===== src/rtl/jump_engine_if.sv =====
// Bundle of the jump engine's game-side signals: control-FSM handshake,
// raw button, take-off coordinates and the display-facing figure outputs.
interface jump_engine_if #(
  parameter int unsigned W = 10
);
  logic         pulse;
  logic         press;
  logic         arm;
  logic         mode;
  logic [W-1:0] start_x;
  logic [W-1:0] base_y;
  logic [W-1:0] man_x;
  logic [W-1:0] man_y;
  logic [W-1:0] man_tall;
  logic [W-1:0] length;
  logic         jump_fin;
  logic [2:0]   state;

  modport master (
    output pulse, press, arm, mode, start_x, base_y,
    input  man_x, man_y, man_tall, length, jump_fin, state
  );

  modport slave (
    input  pulse, press, arm, mode, start_x, base_y,
    output man_x, man_y, man_tall, length, jump_fin, state
  );
endinterface


===== src/rtl/jump_engine.sv =====
// Charge-and-jump engine: debounces the button, charges a jump length while
// squatting the figure, then plays an N-frame parabolic arc on the animation pulse.
module jump_engine #(
  parameter int unsigned W            = 10,
  parameter int unsigned DEBOUNCE     = 8,
  parameter int unsigned CHARGE_MAX   = 400,
  parameter int unsigned CHARGE_STEP  = 2,
  parameter int unsigned TALL         = 40,
  parameter int unsigned SQUASH_SHIFT = 4,
  parameter int unsigned SQUASH_MAX   = 20,
  parameter int unsigned STEPS_LOG2   = 5,
  parameter int unsigned ARC_H        = 64
) (
  input logic         clk,
  input logic         rst,
  jump_engine_if.slave bus
);

  localparam int unsigned N  = 1 << STEPS_LOG2;
  localparam int unsigned CW = $clog2(DEBOUNCE + 1);
  localparam int unsigned SW = STEPS_LOG2 + 1;
  localparam int unsigned XW = W + STEPS_LOG2 + 2;
  localparam int unsigned AW = $clog2(ARC_H + 1);
  localparam int unsigned HW = 2 * STEPS_LOG2 + AW + 3;
  localparam int unsigned YW = (HW > W) ? HW : W;

  localparam logic [CW-1:0] DEB_C   = CW'(DEBOUNCE);
  localparam logic [W-1:0]  TALL_W  = W'(TALL);
  localparam logic [W-1:0]  STEP_W  = W'(CHARGE_STEP);
  localparam logic [W-1:0]  MAX_W   = W'(CHARGE_MAX);
  localparam logic [W:0]    MAX_W1  = (W + 1)'(CHARGE_MAX);
  localparam logic [W-1:0]  SQMAX_W = W'(SQUASH_MAX);
  localparam logic [SW-1:0] N_S     = SW'(N);
  localparam logic [XW-1:0] XSAT    = XW'({W{1'b1}});
  localparam logic [HW-1:0] ARC4    = HW'(4 * ARC_H);

  typedef enum logic [2:0] {
    S_IDLE   = 3'd0,
    S_ARMED  = 3'd1,
    S_CHARGE = 3'd2,
    S_FLIGHT = 3'd3,
    S_DONE   = 3'd4
  } state_e;

  state_e        state_q;
  logic [CW-1:0] cnt_q;
  logic          clean_prev_q;
  logic [W-1:0]  man_x_q, man_y_q, man_tall_q, length_q;
  logic [W-1:0]  start_q, base_q;
  logic          jump_fin_q;
  logic [SW-1:0] step_q;
  logic          dir_q;
  logic          charge_mode_q;

  logic          press_clean_s;
  logic          clean_rise_s;
  logic [W:0]    up_sum_s;
  logic [W-1:0]  len_d;
  logic          dir_d;
  logic [W-1:0]  squash_s;
  logic [W-1:0]  tall_d;
  logic [SW-1:0] step_n_s;
  logic [XW-1:0] x_prod_s, x_sum_s, land_sum_s;
  logic [W-1:0]  x_d, land_x_d;
  logic [HW-1:0] h_prod_s;
  logic [YW-1:0] h_s, base_ext_s;
  logic [W-1:0]  y_d;

  assign press_clean_s = (cnt_q == DEB_C);
  assign clean_rise_s  = press_clean_s && !clean_prev_q;

  // Debounce counter and the delayed clean level used for edge detection
  always_ff @(posedge clk) begin
    if (rst) begin
      cnt_q        <= '0;
      clean_prev_q <= 1'b0;
    end else begin
      if (!bus.press) begin
        cnt_q <= '0;
      end else if (cnt_q != DEB_C) begin
        cnt_q <= cnt_q + 1'b1;
      end
      clean_prev_q <= press_clean_s;
    end
  end

  // Next charge length and direction; direction 1 means counting down (ping-pong only)
  always_comb begin
    up_sum_s = {1'b0, length_q} + {1'b0, STEP_W};
    len_d    = length_q;
    dir_d    = dir_q;
    if (charge_mode_q && dir_q) begin
      if (length_q <= STEP_W) begin
        len_d = '0;
        dir_d = 1'b0;
      end else begin
        len_d = length_q - STEP_W;
        dir_d = 1'b1;
      end
    end else begin
      if (up_sum_s >= MAX_W1) begin
        len_d = MAX_W;
        dir_d = charge_mode_q;
      end else begin
        len_d = up_sum_s[W-1:0];
        dir_d = 1'b0;
      end
    end
    squash_s = len_d >> SQUASH_SHIFT;
    if (squash_s > SQMAX_W) begin
      tall_d = TALL_W - SQMAX_W;
    end else begin
      tall_d = TALL_W - squash_s;
    end
  end

  // Arc frame for the upcoming step: linear x progress, parabolic height
  always_comb begin
    step_n_s   = step_q + 1'b1;
    x_prod_s   = XW'(length_q) * XW'(step_n_s);
    x_sum_s    = XW'(start_q) + (x_prod_s >> STEPS_LOG2);
    land_sum_s = XW'(start_q) + XW'(length_q);
    if (x_sum_s > XSAT) begin
      x_d = {W{1'b1}};
    end else begin
      x_d = x_sum_s[W-1:0];
    end
    if (land_sum_s > XSAT) begin
      land_x_d = {W{1'b1}};
    end else begin
      land_x_d = land_sum_s[W-1:0];
    end
    h_prod_s   = ARC4 * HW'(step_n_s) * HW'(N_S - step_n_s);
    h_s        = YW'(h_prod_s >> (2 * STEPS_LOG2));
    base_ext_s = YW'(base_q);
    if (base_ext_s > h_s) begin
      y_d = W'(base_ext_s - h_s);
    end else begin
      y_d = '0;
    end
  end

  // Main FSM with all figure outputs registered
  always_ff @(posedge clk) begin
    if (rst) begin
      state_q       <= S_IDLE;
      man_x_q       <= '0;
      man_y_q       <= '0;
      man_tall_q    <= TALL_W;
      length_q      <= '0;
      jump_fin_q    <= 1'b0;
      step_q        <= '0;
      dir_q         <= 1'b0;
      charge_mode_q <= 1'b0;
      start_q       <= '0;
      base_q        <= '0;
    end else begin
      jump_fin_q <= 1'b0;
      case (state_q)
        S_IDLE: begin
          if (bus.arm) begin
            start_q    <= bus.start_x;
            base_q     <= bus.base_y;
            man_x_q    <= bus.start_x;
            man_y_q    <= bus.base_y;
            length_q   <= '0;
            man_tall_q <= TALL_W;
            state_q    <= S_ARMED;
          end
        end
        S_ARMED: begin
          if (clean_rise_s) begin
            charge_mode_q <= bus.mode;
            dir_q         <= 1'b0;
            state_q       <= S_CHARGE;
          end else if (!bus.arm) begin
            state_q <= S_IDLE;
          end
        end
        S_CHARGE: begin
          // Release has priority over a coincident pulse
          if (!press_clean_s) begin
            step_q     <= '0;
            man_tall_q <= TALL_W;
            state_q    <= S_FLIGHT;
          end else if (bus.pulse) begin
            length_q   <= len_d;
            dir_q      <= dir_d;
            man_tall_q <= tall_d;
          end
        end
        S_FLIGHT: begin
          if (bus.pulse) begin
            step_q <= step_n_s;
            if (step_n_s == N_S) begin
              man_x_q    <= land_x_d;
              man_y_q    <= base_q;
              jump_fin_q <= 1'b1;
              state_q    <= S_DONE;
            end else begin
              man_x_q <= x_d;
              man_y_q <= y_d;
            end
          end
        end
        S_DONE: begin
          state_q <= S_IDLE;
        end
        default: begin
          state_q <= S_IDLE;
        end
      endcase
    end
  end

  assign bus.man_x    = man_x_q;
  assign bus.man_y    = man_y_q;
  assign bus.man_tall = man_tall_q;
  assign bus.length   = length_q;
  assign bus.jump_fin = jump_fin_q;
  assign bus.state    = state_q;

endmodule

===== src/flat_wrapper.sv =====
// flat-port wrapper written by rule: the top's interface ports become plain ports
module jump_engine_flat 
#(
  parameter int unsigned W            = 10,
  parameter int unsigned DEBOUNCE     = 8,
  parameter int unsigned CHARGE_MAX   = 400,
  parameter int unsigned CHARGE_STEP  = 2,
  parameter int unsigned TALL         = 40,
  parameter int unsigned SQUASH_SHIFT = 4,
  parameter int unsigned SQUASH_MAX   = 20,
  parameter int unsigned STEPS_LOG2   = 5,
  parameter int unsigned ARC_H        = 64
)
  (clk, rst, bus_pulse, bus_press, bus_arm, bus_mode, bus_start_x, bus_base_y, bus_man_x, bus_man_y, bus_man_tall, bus_length, bus_jump_fin, bus_state);
  jump_engine_if #(.W(W)) bus_i ();
  input logic clk;
  input logic rst;
  input wire logic [$bits(bus_i.pulse)-1:0] bus_pulse;
  input wire logic [$bits(bus_i.press)-1:0] bus_press;
  input wire logic [$bits(bus_i.arm)-1:0] bus_arm;
  input wire logic [$bits(bus_i.mode)-1:0] bus_mode;
  input wire logic [$bits(bus_i.start_x)-1:0] bus_start_x;
  input wire logic [$bits(bus_i.base_y)-1:0] bus_base_y;
  output wire logic [$bits(bus_i.man_x)-1:0] bus_man_x;
  output wire logic [$bits(bus_i.man_y)-1:0] bus_man_y;
  output wire logic [$bits(bus_i.man_tall)-1:0] bus_man_tall;
  output wire logic [$bits(bus_i.length)-1:0] bus_length;
  output wire logic [$bits(bus_i.jump_fin)-1:0] bus_jump_fin;
  output wire logic [$bits(bus_i.state)-1:0] bus_state;
  assign bus_i.pulse = bus_pulse;
  assign bus_i.press = bus_press;
  assign bus_i.arm = bus_arm;
  assign bus_i.mode = bus_mode;
  assign bus_i.start_x = bus_start_x;
  assign bus_i.base_y = bus_base_y;
  assign bus_man_x = bus_i.man_x;
  assign bus_man_y = bus_i.man_y;
  assign bus_man_tall = bus_i.man_tall;
  assign bus_length = bus_i.length;
  assign bus_jump_fin = bus_i.jump_fin;
  assign bus_state = bus_i.state;
  jump_engine #(.W(W), .DEBOUNCE(DEBOUNCE), .CHARGE_MAX(CHARGE_MAX), .CHARGE_STEP(CHARGE_STEP), .TALL(TALL), .SQUASH_SHIFT(SQUASH_SHIFT), .SQUASH_MAX(SQUASH_MAX), .STEPS_LOG2(STEPS_LOG2), .ARC_H(ARC_H)) u_core (.clk(clk), .rst(rst), .bus(bus_i));
endmodule

===== config.mk =====
export PLATFORM = asap7
export DESIGN_NAME = jump_engine_flat
export DESIGN_NICKNAME = d
export VERILOG_FILES = /design/src/rtl/jump_engine_if.sv /design/src/rtl/jump_engine.sv /design/src/flat_wrapper.sv
export SDC_FILE = /design/constraint.sdc
export NUM_CORES = 1
export LEC_CHECK = 0
export ABC_AREA = 1
export BUFFER_PORTS_ARGS = -buffer_cell BUFx2_ASAP7_75t_R
export CORE_ASPECT_RATIO = 0.7
export CORE_MARGIN = 1
export CORE_UTILIZATION = 45
export CORNER = BC
export CTS_BUF_LIST = BUFx16f_ASAP7_75t_R
export CTS_CLUSTER_SIZE = 12
export DETAILED_ROUTE_END_ITERATION = 6
export PLACE_DENSITY = 0.61
export SETUP_SLACK_MARGIN = 40.0
export SLEW_MARGIN = 20
export SYNTH_ARGS = -nofsm -noshare
export SYNTH_HDL_FRONTEND = slang
export SYNTH_SLANG_ARGS = --single-unit

===== constraint.sdc =====
# times in ps, capacitances in fF
create_clock -name clk -period 670 [get_ports clk]
set_clock_uncertainty 5 [all_clocks]
set_input_delay 100.5 -clock clk [delete_from_list [all_inputs] [get_ports clk]]
set_output_delay 100.5 -clock clk [all_outputs]
set_load 1 [all_outputs]

## After elaboration in Yosys (flattened, before gate mapping)

Cells that the tools add are included.

| storage, ports and cells | value |
|---|---|
| output and inout bits | 44 |
| word-level logic and storage cells | 107 |
| bits in registers | 77 |

| operators by class | value |
|---|---|
| magnitude comparators | 6 |
| eq/ne operators | 15 |
| mux-type cells | 41 |
| bitwise operators | 3 |
| add/subtract/negate cells | 9 |
| reduce and logical (&&, ||, !) cells | 18 |
| $mul | 2 |

Operators with widths:

| cell | number |
|---|---|
| two-way mux 10 bit | 19 |
| case mux 10 bit (2 select lines) | 4 |
| greater-than comparator 17 x 10 -> 1 bit (second input constant) | 2 |
| multiplier 6 x 20 -> 12 bit | 1 |
| two-way mux 3 bit | 6 |
| multiplier 10 x 6 -> 16 bit | 1 |
| subtractor 6 x 6 -> 7 bit (first input constant) | 2 |
| adder 10 x 11 -> 12 bit | 1 |
| two-way mux 6 bit | 2 |
| case mux 3 bit (4 select lines) | 1 |
| case mux 6 bit (2 select lines) | 1 |
| adder 10 x 10 -> 11 bit | 1 |
| adder 10 x 2 -> 11 bit (second input constant) | 1 |
| >= comparator 11 x 9 -> 1 bit (second input constant) | 1 |
| greater-than comparator 10 bit | 1 |
| less-or-equal comparator 10 x 2 -> 1 bit (second input constant) | 1 |
| subtractor 10 bit | 1 |
| subtractor 10 x 2 -> 10 bit (second input constant) | 1 |
| AND reduction 3 bit | 3 |
| != test 2 bit (second input constant) | 4 |
| AND reduction 4 bit | 2 |
| nonzero test 2 bit | 4 |
| two-way mux 1 bit | 7 |
| adder 6 x 1 -> 6 bit (second input constant) | 1 |
| 19 further kinds | 26 |

## Depth between registers and ports, before layout

Gate-level depths: netlist (run 1).

| logic depth | value |
|---|---|
| depth in word-level cells | 9 |
| mapped depth | 28 |
| depth with buffers taken out | 27 |

## Worst setup path before layout (run 1)

No wires, ideal clock.

| path | value |
|---|---|
| path kind | flip-flop to flip-flop |
| start | reg u_core.step_q[0] |
| end | reg u_core.man_y_q[0], in the netlist u_core.bus.man_y[0] |
| cell stages (with the launch flop) | 21 |
| period minus slack after synthesis | 577.1 ps |
| path slack | 92.9 ps |
| setup time | 6.2 ps |
| data arrival time | 565.9 ps |
| cells stage by stage | DFFHQNx1 BUFx12f NOR2x2 NAND2x2 NAND2x2 NOR2x1 XOR2x2 XOR2x2 FAx1 FAx1 FAx1 FAx1 XNOR2x2 AND3x1 AND3x1 OA21x2 AND5x1 AO21x2 NOR2x1 AO21x1 AND2x2 |

| between the ends | value |
|---|---|
| cells in the longest elaborated chain, start to end | 8 |
| elaborated cells on any way between the ends | 10 |

RTL lines:

| element | RTL line | text |
|---|---|---|
| from (decl) | jump_engine.sv:51 | `logic [SW-1:0] step_q;` |
| from (signal assigned) | jump_engine.sv:194 | `step_q <= step_n_s;` |
| adder 6 x 1 -> 6 bit * | jump_engine.sv:119 | `step_n_s = step_q + 1'b1;` |
| subtractor 6 x 6 -> 7 bit | jump_engine.sv:133 | `h_prod_s = ARC4 * HW'(step_n_s) * HW'(N_S - step_n_s);` |
| multiplier 6 x 20 -> 12 bit | jump_engine.sv:133 |  |
| subtractor 10 bit or greater-than comparator 10 bit (tied branches) | jump_engine.sv:137, jump_engine.sv:136 |  |
| two-way mux 10 bit | jump_engine.sv:136 | `if (base_ext_s > h_s) begin` |
| two-way mux 10 bit * | jump_engine.sv:195 | `if (step_n_s == N_S) begin` |
| two-way mux 10 bit * | jump_engine.sv:193 | `if (bus.pulse) begin` |
| case mux 10 bit (2 select lines) * | jump_engine.sv:159 | `case (state_q)` |
| to (signal assigned) | jump_engine.sv:165 | `man_y_q <= bus.base_y;` |
| to (signal assigned) | jump_engine.sv:197 | `man_y_q <= base_q;` |
| to (signal assigned) | jump_engine.sv:202 | `man_y_q <= y_d;` |
| to (decl) | jump_engine.sv:48 | `logic [W-1:0] man_x_q, man_y_q, man_tall_q, length_q;` |

Every way passes the cells marked *; elsewhere a longest branch is shown, timed or not. The select of a mux whose other input is x is not followed.
A chain may end at the register's enable or synchronous reset.

## Worst setup path in the final report (run 1)

| path | value |
|---|---|
| start | reg u_core.step_q[2] |
| end | reg u_core.man_x_q[4], in the netlist u_core.bus.man_x[4] |

| between the ends | value |
|---|---|
| cells in the longest elaborated chain, start to end | 8 |
| elaborated cells on any way between the ends | 9 |

RTL lines:

| element | RTL line | text |
|---|---|---|
| adder 6 x 1 -> 6 bit * | jump_engine.sv:119 |  |
| multiplier 10 x 6 -> 16 bit | jump_engine.sv:120 | `x_prod_s = XW'(length_q) * XW'(step_n_s);` |
| adder 10 x 11 -> 12 bit | jump_engine.sv:121 | `x_sum_s = XW'(start_q) + (x_prod_s >> STEPS_LOG2);` |
| greater-than comparator 17 x 10 -> 1 bit | jump_engine.sv:123 | `if (x_sum_s > XSAT) begin` |
| two-way mux 10 bit | jump_engine.sv:123 |  |
| two-way mux 10 bit * | jump_engine.sv:195 |  |
| two-way mux 10 bit * | jump_engine.sv:193 |  |
| case mux 10 bit (2 select lines) * | jump_engine.sv:159 |  |
| to (signal assigned) | jump_engine.sv:164 | `man_x_q <= bus.start_x;` |
| to (signal assigned) | jump_engine.sv:196 | `man_x_q <= land_x_d;` |
| to (decl) | jump_engine.sv:48 |  |

Marked as above.

==> flow_summary.json, run 1 <==
{
  "hpwl_um": 1863,
  "numClockSinks": 72,
  "hold_buffers": 0,
  "cts_buffer_depth": 2,
  "crit_type": "reg -> reg",
  "final-hold-violation-count": 0,
  "critPathMaxFanout": 9,
  "max_slew_margin_pct": 43.95,
  "power_density_mw_per_mm2": 5914,
  "crit_required_ps": 689,
  "routedWlPerCell_um": 1.996,
  "totalWireLength_um": 2307,
  "ys_seq_elements": 72,
  "stdcell_count": 1156,
  "slew_viol_final": 0,
  "p_leak_nw": 87.56,
  "yosysSeqAreaShare_pct": 18.72,
  "fin_crit_sh_pct": 90.68,
  "cts_root_buf": "BUFx16f",
  "setup_viol": 0,
  "post-route-min-period_ps": 607.6,
  "cts_tree": "done",
  "avgSynthCellArea_um2": 0.1130,
  "die_area_um2": 317.4,
  "startpoint_type": "register",
  "crit_path_frequent_cell": "XOR2x2",
  "setup-tns-final_ps": 0,
  "synth_most_common_cell": "INVx1",
  "antenna_left": 0,
  "dieWidth_um": 20.87,
  "rsz0062_at_grt": "false",
  "worstMarginPinSlew_ps": 179.3,
  "core-area_um2": 243.5,
  "post_synth_xor_area_fraction_pct": 10.02,
  "place.gp.congestion": 0.5667,
  "synth-adder-area-share_pct": 9.436,
  "ioPinCount": 70,
  "synth_top_area_share_pct": 18.72,
  "critPathSlowestCell": "FAx1",
  "synth.distinct_cells": 44,
  "final_nets": 1129,
  "fin_ws_ps": 62.42,
  "syn_to_final_growth_pct": 9.124,
  "cts_buffers": 9,
  "synth_ff_type": "DFFHQNx1",
  "dp_worst_setup_slack_ps": 26.04,
  "maxCapViolCount": 0,
  "grt_pass1_wl_um": 3754,
  "grt-ovfl-total": 0,
  "insertion_delay_ps": 40,
  "crit_arrival_ps": 626,
  "via_count": 8002,
  "ys_async_sr_fraction_pct": 0,
  "synth_area_leader_cell": "DFFHQNx1",
  "yosys_warnings": 1,
  "synth_area_um2": 112.2,
  "start_util_pct": 46.06,
  "grt_max_degree": 43,
  "yosys-top-cells-count": "INVx1, NOR2x1, NAND2x1",
  "h-tree-depth": 3,
  "port_buffers": 64,
  "clk_pin_slew_ps": 9,
  "first_iter_violations": 190,
  "yosys.area_share.simple_pct": 23.50,
  "vdd_ir_drop_max_mv": 2.606,
  "vias_per_cell": 6.922,
  "die_y_um": 15.21,
  "rows": 48,
  "drive_gt1_share_pct": 31.70,
  "post-place-cells": 1133,
  "synth_cells": 993,
  "grt_pass1_vias": 7420,
  "drcViolationCount": 0,
  "insertedDiodeCount": 0,
  "synth_compound_area_share_pct": 27.72,
  "status": "complete, no violations",
  "hp-class": "reg -> reg",
  "fmax_mhz": 1646,
  "synth_area_leaders": "DFFHQNx1, FAx1, XOR2x2",
  "synth_comb_area_leader": "compound AO/OA/AOI/OAI gates",
  "endpoint_kind": "register",
  "crit_path_max_incr_delay_ps": 57,
  "grt_util_all_layers_pct": 9.160,
  "firstDrtPassIters": 4
}
logic make-up (layout without fill, tap and decap cells):
logic type,count (synthesis),after routing
AND/OR/NAND/NOR,281,281
buffers and inverters,228,289
adder cells (fa/ha/maj),54,54
XOR/XNOR,70,70
AO/OA/AOI/OAI,287,287
other,1,7
flip-flops,72,72
where the power goes:
part           switching (mW)  internal [mW]
Sequential             0.0157          0.201
Combinational           0.146          0.131
Clock                  0.0792          0.151
through the flow:
| step | cell area (um2) | hold WS [ps] | util [%] | total power, mW |
|---|---|---|---|---|
| 6_report | 122.4 | 35.62 | 50.26 | 0.7239 |
| 3_5_place_dp | 117.8 | 35.31 | 48.37 | 0.4974 |
| 2_1_floorplan | 112.4 | 33.93 | - | 0.4587 |
| 4_1_cts | 121.7 | 36.05 | 49.98 | 0.7264 |
| 3_3_place_gp | 117.8 | 34.76 | 48.37 | 0.4978 |
| 5_1_grt | 122.4 | 37.11 | 50.26 | 0.7460 |
cells in the final DEF, fill, tap and decap left out, types with 7 or more instances in the layout:
cell	instances
INVx1	179
NOR2x1	81
NAND2x1	74
DFFHQNx1	69
AO21x1	68
OA21x2	66
AOI21x1	65
BUFx2	64
XOR2x2	61
AND2x2	56
OAI21x1	52
FAx1	48
AND3x1	35
BUFx3	24
OA211x2	11
BUFx16f	11
OAI22x1	9
XNOR2x2	8
NAND3x1	7
TIELOx1	7
worst max-delay path: cells and delay by family (launching register included):
family / cells / cell delay (ps)
fa+ha+maj: 2 / 85
buf+inv: 5 / 92
simple gates: 7 / 99
xor+xnor: 4 / 116
flops: 1 / 56
compound gates: 8 / 133
timing repair:
action                                  in CTS  in global routing
setup buffers                                1                  6
endpoints found under the setup margin      10                 19
resized for setup                            0                  4
pin swaps                                    1                  4
per-layer routing:
layer | up-vias | global-route usage, % | routed length, um
M1 | 3176 | - | -
M2 | 4444 | 23.77 | 1038
M3 | 342 | 16.57 | 1035
M4 | 40 | 2.948 | 200
M5 | 0 | 1.372 | 33
M6 | 0 | 0 | 0
M7 | - | 0 | 0
flip-flops by register name, summed over array words and instances (netlist names):
| register | cells |
|---|---|
| u_core.base_q | 10 |
| u_core.bus.jump_fin | 1 |
| u_core.bus.length | 9 |
| u_core.bus.man_tall | 6 |
| u_core.bus.man_x | 10 |
| u_core.bus.man_y | 10 |
| u_core.bus.state | 3 |
| u_core.charge_mode_q | 1 |
| u_core.clean_prev_q | 1 |
| u_core.cnt_q | 4 |
| u_core.dir_q | 1 |
| u_core.start_q | 10 |
| u_core.step_q | 6 |
final timing paths:
kind	slack, ps	cells past startpoint	endpoint	startpoint
max	62	26	u_core.bus.man_x[4]	u_core.step_q[2]
min	36	1	u_core.start_q[1]	u_core.start_q[1]
max reg2reg	62	26	u_core.bus.man_x[4]	u_core.step_q[2]
min reg2reg	36	1	u_core.start_q[1]	u_core.start_q[1]
cell type report:
type / instances / area (um2)
fill: 1361 / 121.1
multi-input combinational: 692 / 79.34
sequential: 72 / 21.04
inverter: 184 / 8.179
timing repair buffer: 89 / 6.911
clock buffer: 11 / 3.528
tap: 96 / 2.799
clock inverter: 5 / 0.3062
tie: 7 / 0.3062
(Power assumes the default switching activity.)
==> run 2, diff against run 1 <==
- ABC_AREA: 1 -> 0
==> run 2 against run 1 <==
Compared with the run above:
- via count rose by 8.4%
- first-iteration DRC count rose by 10%
- register-to-register slack got worse by 6 ps
- sequential cell count did not move
- critical path type unchanged
- critical endpoint is now u_core.bus.man_x[0]
- design area rose by 0.85%
- sequential share of layout area fell by 0.16 points
- critical path depth fell by 2
==> flow_summary.json, run 2 <==
{
  "hold_buffers": 0,
  "ys_seq_elements": 72,
  "rsz0062_at_grt": "true",
  "cp_cell_sequence": "BUFx3 -> BUFx3 -> XNOR2x2 -> BUFx3 -> NOR2x1 -> FAx1 -> OR3x1 -> INVx1 -> FAx1 -> INVx1 -> FAx1 -> XNOR2x2 -> XNOR2x2 -> FAx1 -> BUFx3 -> OR3x1 -> AO221x1 -> AND5x1 -> AO31x2 -> OR4x1 -> AND4x2 -> MAJx2 -> AO21x1 -> OA211x2",
  "dp_worst_setup_slack_ps": 17.46,
  "slew_viol_final": 0,
  "crit_type": "reg -> reg",
  "synth_most_common_cell": "INVx1",
  "insertion_delay_ps": 41,
  "yosys-top-cells-count": "INVx1, DFFHQNx1, AND2x2",
  "insertedDiodeCount": 0,
  "synth.distinct_cells": 43,
  "final-hold-violation-count": 0,
  "fmax_mhz": 1630,
  "p_int_mw": 0.3770,
  "port_buffers": 64,
  "crit_path_max_incr_delay_ps": 49,
  "grt_max_degree": 37,
  "cts_root_buf": "BUFx16f",
  "synth_ff_type": "DFFHQNx1",
  "maxCapViolCount": 0,
  "cts_tree": "done",
  "mostFrequentLayoutCell": "INVx1",
  "crit_arrival_ps": 638,
  "grt_util_all_layers_pct": 9.805,
  "hpwl_um": 1956,
  "die_y_um": 15.11,
  "synth_area_leaders": "DFFHQNx1, FAx1, XNOR2x2",
  "syn_to_final_growth_pct": 11.79,
  "die_area_um2": 313.0,
  "vias_per_cell": 7.731,
  "final_cell_mix": "INVx1, DFFHQNx1, AND2x2, BUFx2, BUFx3",
  "synth_cells": 934,
  "yosys_warnings": 1,
  "drcViolationCount": 0,
  "ys_async_sr_fraction_pct": 0,
  "p_leak_nw": 94.14,
  "totalWireLength_um": 2544,
  "seqPwrFrac_pct": 35.7,
  "crit_required_ps": 695,
  "startpoint_type": "register",
  "swShare_pct": 25.25,
  "synth_top_area_share_pct": 19.01,
  "r2r_cells": 24,
  "n_fill_cell": 1292,
  "fin_ws_ps": 56.59,
  "cts_buffers": 9,
  "ioPinCount": 70,
  "place.gp.congestion": 0.5921,
  "rows": 48,
  "utilization_pct": 50.98,
  "power_frac_comb_pct": 15.0,
  "core-area_um2": 242.1,
  "firstDrtPassIters": 4,
  "placed_area_um2": 116.0,
  "vdd_ir_drop_max_mv": 1.857,
  "min_path_cells": 2,
  "final_nets": 1095,
  "worstMarginPinSlew_ps": 149.3,
  "post-place-cells": 1070,
  "p_sw_mw": 0.1274,
  "grt_pass1_vias": 7478,
  "post-route-min-period_ps": 613.4,
  "clockPowerShare_pct": 49.3,
  "hp-class": "reg -> reg",
  "grt-ovfl-total": 0,
  "drive_gt1_share_pct": 43.47,
  "clk_pin_slew_ps": 10,
  "synth_area_um2": 110.4,
  "avgSynthCellArea_um2": 0.1182,
  "setup_viol": 0,
  "critPathMaxFanout": 8,
  "antenna_left": 0,
  "final_cell_area_um2": 123.4,
  "h-tree-depth": 3,
  "stdcell_count": 1122,
  "status": "complete, no violations",
  "power_density_mw_per_mm2": 4086,
  "fin_crit_sh_pct": 91.55,
  "fin_hold_ws_ps": 39.31,
  "routedWlPerCell_um": 2.267,
  "cts_buffer_depth": 2,
  "critPathSlowestCell": "DFFHQNx2",
  "start_util_pct": 45.60,
  "setup-tns-final_ps": 0,
  "max_slew_margin_pct": 53.34,
  "numClockSinks": 72,
  "via_count": 8674,
  "yosysSeqAreaShare_pct": 19.01,
  "synth_area_leader_cell": "DFFHQNx1",
  "dieWidth_um": 20.72,
  "power_mw": 0.5045,
  "first_iter_violations": 209,
  "grt_pass1_wl_um": 3924,
  "endpoint_kind": "register"
}
## run 2: cell count changes in the layout (fill, tap and decap cells not counted), sizes merged, moves of 22 or more
cell,change
AO21,-27
AOI21,-57
BUF,+41
INV,-51
NAND2,-31
NOR2,-42
OA21,-23
OA211,+40
OAI21,-34
OR2,+22
OR3,+49
XNOR2,+49
XOR2,-41
## run 2: worst paths after layout
check | from | endpoint | slack, ps
worst max-delay path | u_core.step_q[1] | u_core.bus.man_x[0] | 57
worst min-delay path | u_core.bus.man_x[6] | u_core.bus.man_x[6] | 39
worst max register to register | u_core.step_q[1] | u_core.bus.man_x[0] | 57
worst min register to register | u_core.bus.man_x[6] | u_core.bus.man_x[6] | 39
## run 2: kinds of logic (layout without fill, tap and decap cells)
| kind of cell | after synthesis | count (layout) | share of synthesized area, % |
|---|---|---|---|
| AOI/OAI and AO/OA | 230 | 230 | 24.76 |
| DFF | 72 | 72 | 19.01 |
| adders and majority gates | 68 | 68 | 11.25 |
| and+or+nand+nor | 292 | 292 | 23.95 |
| xor gates and xnor gates | 78 | 78 | 11.37 |
| other | 1 | 7 | 0.03961 |
| buffers and inverters | 193 | 279 | 9.625 |
## run 2: what timing repair did
| item | in CTS | in global routing |
|---|---|---|
| resized for setup | 1 | 4 |
| pin swaps | 5 | 21 |
| endpoints found under the setup margin | 10 | 17 |
| hold endpoints to repair | 0 | 0 |
| gates cloned | 0 | 0 |
| setup buffers | 8 | 28 |
## run 2: area by class of cell
cell class / instances / area [um2] / area share (%)
multi-input cells: 668 / 78.83 / 63.86
flip-flops and latches: 72 / 21.02 / 17.03
repair buffers: 129 / 10.44 / 8.456
inverters: 134 / 5.890 / 4.771
clock buffers: 12 / 3.849 / 3.118
well taps: 96 / 2.799 / 2.268
clock inverters: 4 / 0.3062 / 0.2480
tie cells: 7 / 0.3062 / 0.2480
## run 2: critical path: cells and delay by family, from the launching register on
kind	cells	cell delay, ps
buf+inv	6	98
fa+ha+maj	5	160
simple gates	6	119
xor+xnor	3	89
flops	1	49
compound gates	4	75
## run 2: routing by layer
metal  up-vias  GRT usage [%]  wire length [um]
M7           -              0                 0
M6           0              0                 0
M5           0          2.170                57
M4          67          2.974               269
M3         530          16.75              1094
M2        4835          26.14              1123
M1        3242              -                 -
## run 2: power by group through the flow
stage               logic (mW)  clock network, mW  registers, mW
CTS                     0.0757              0.250          0.180
global placement        0.0742                  0          0.184
floorplan               0.0624                  0          0.183
global route            0.0791              0.255          0.180
finish                  0.0757              0.249          0.180
detailed placement      0.0741                  0          0.184
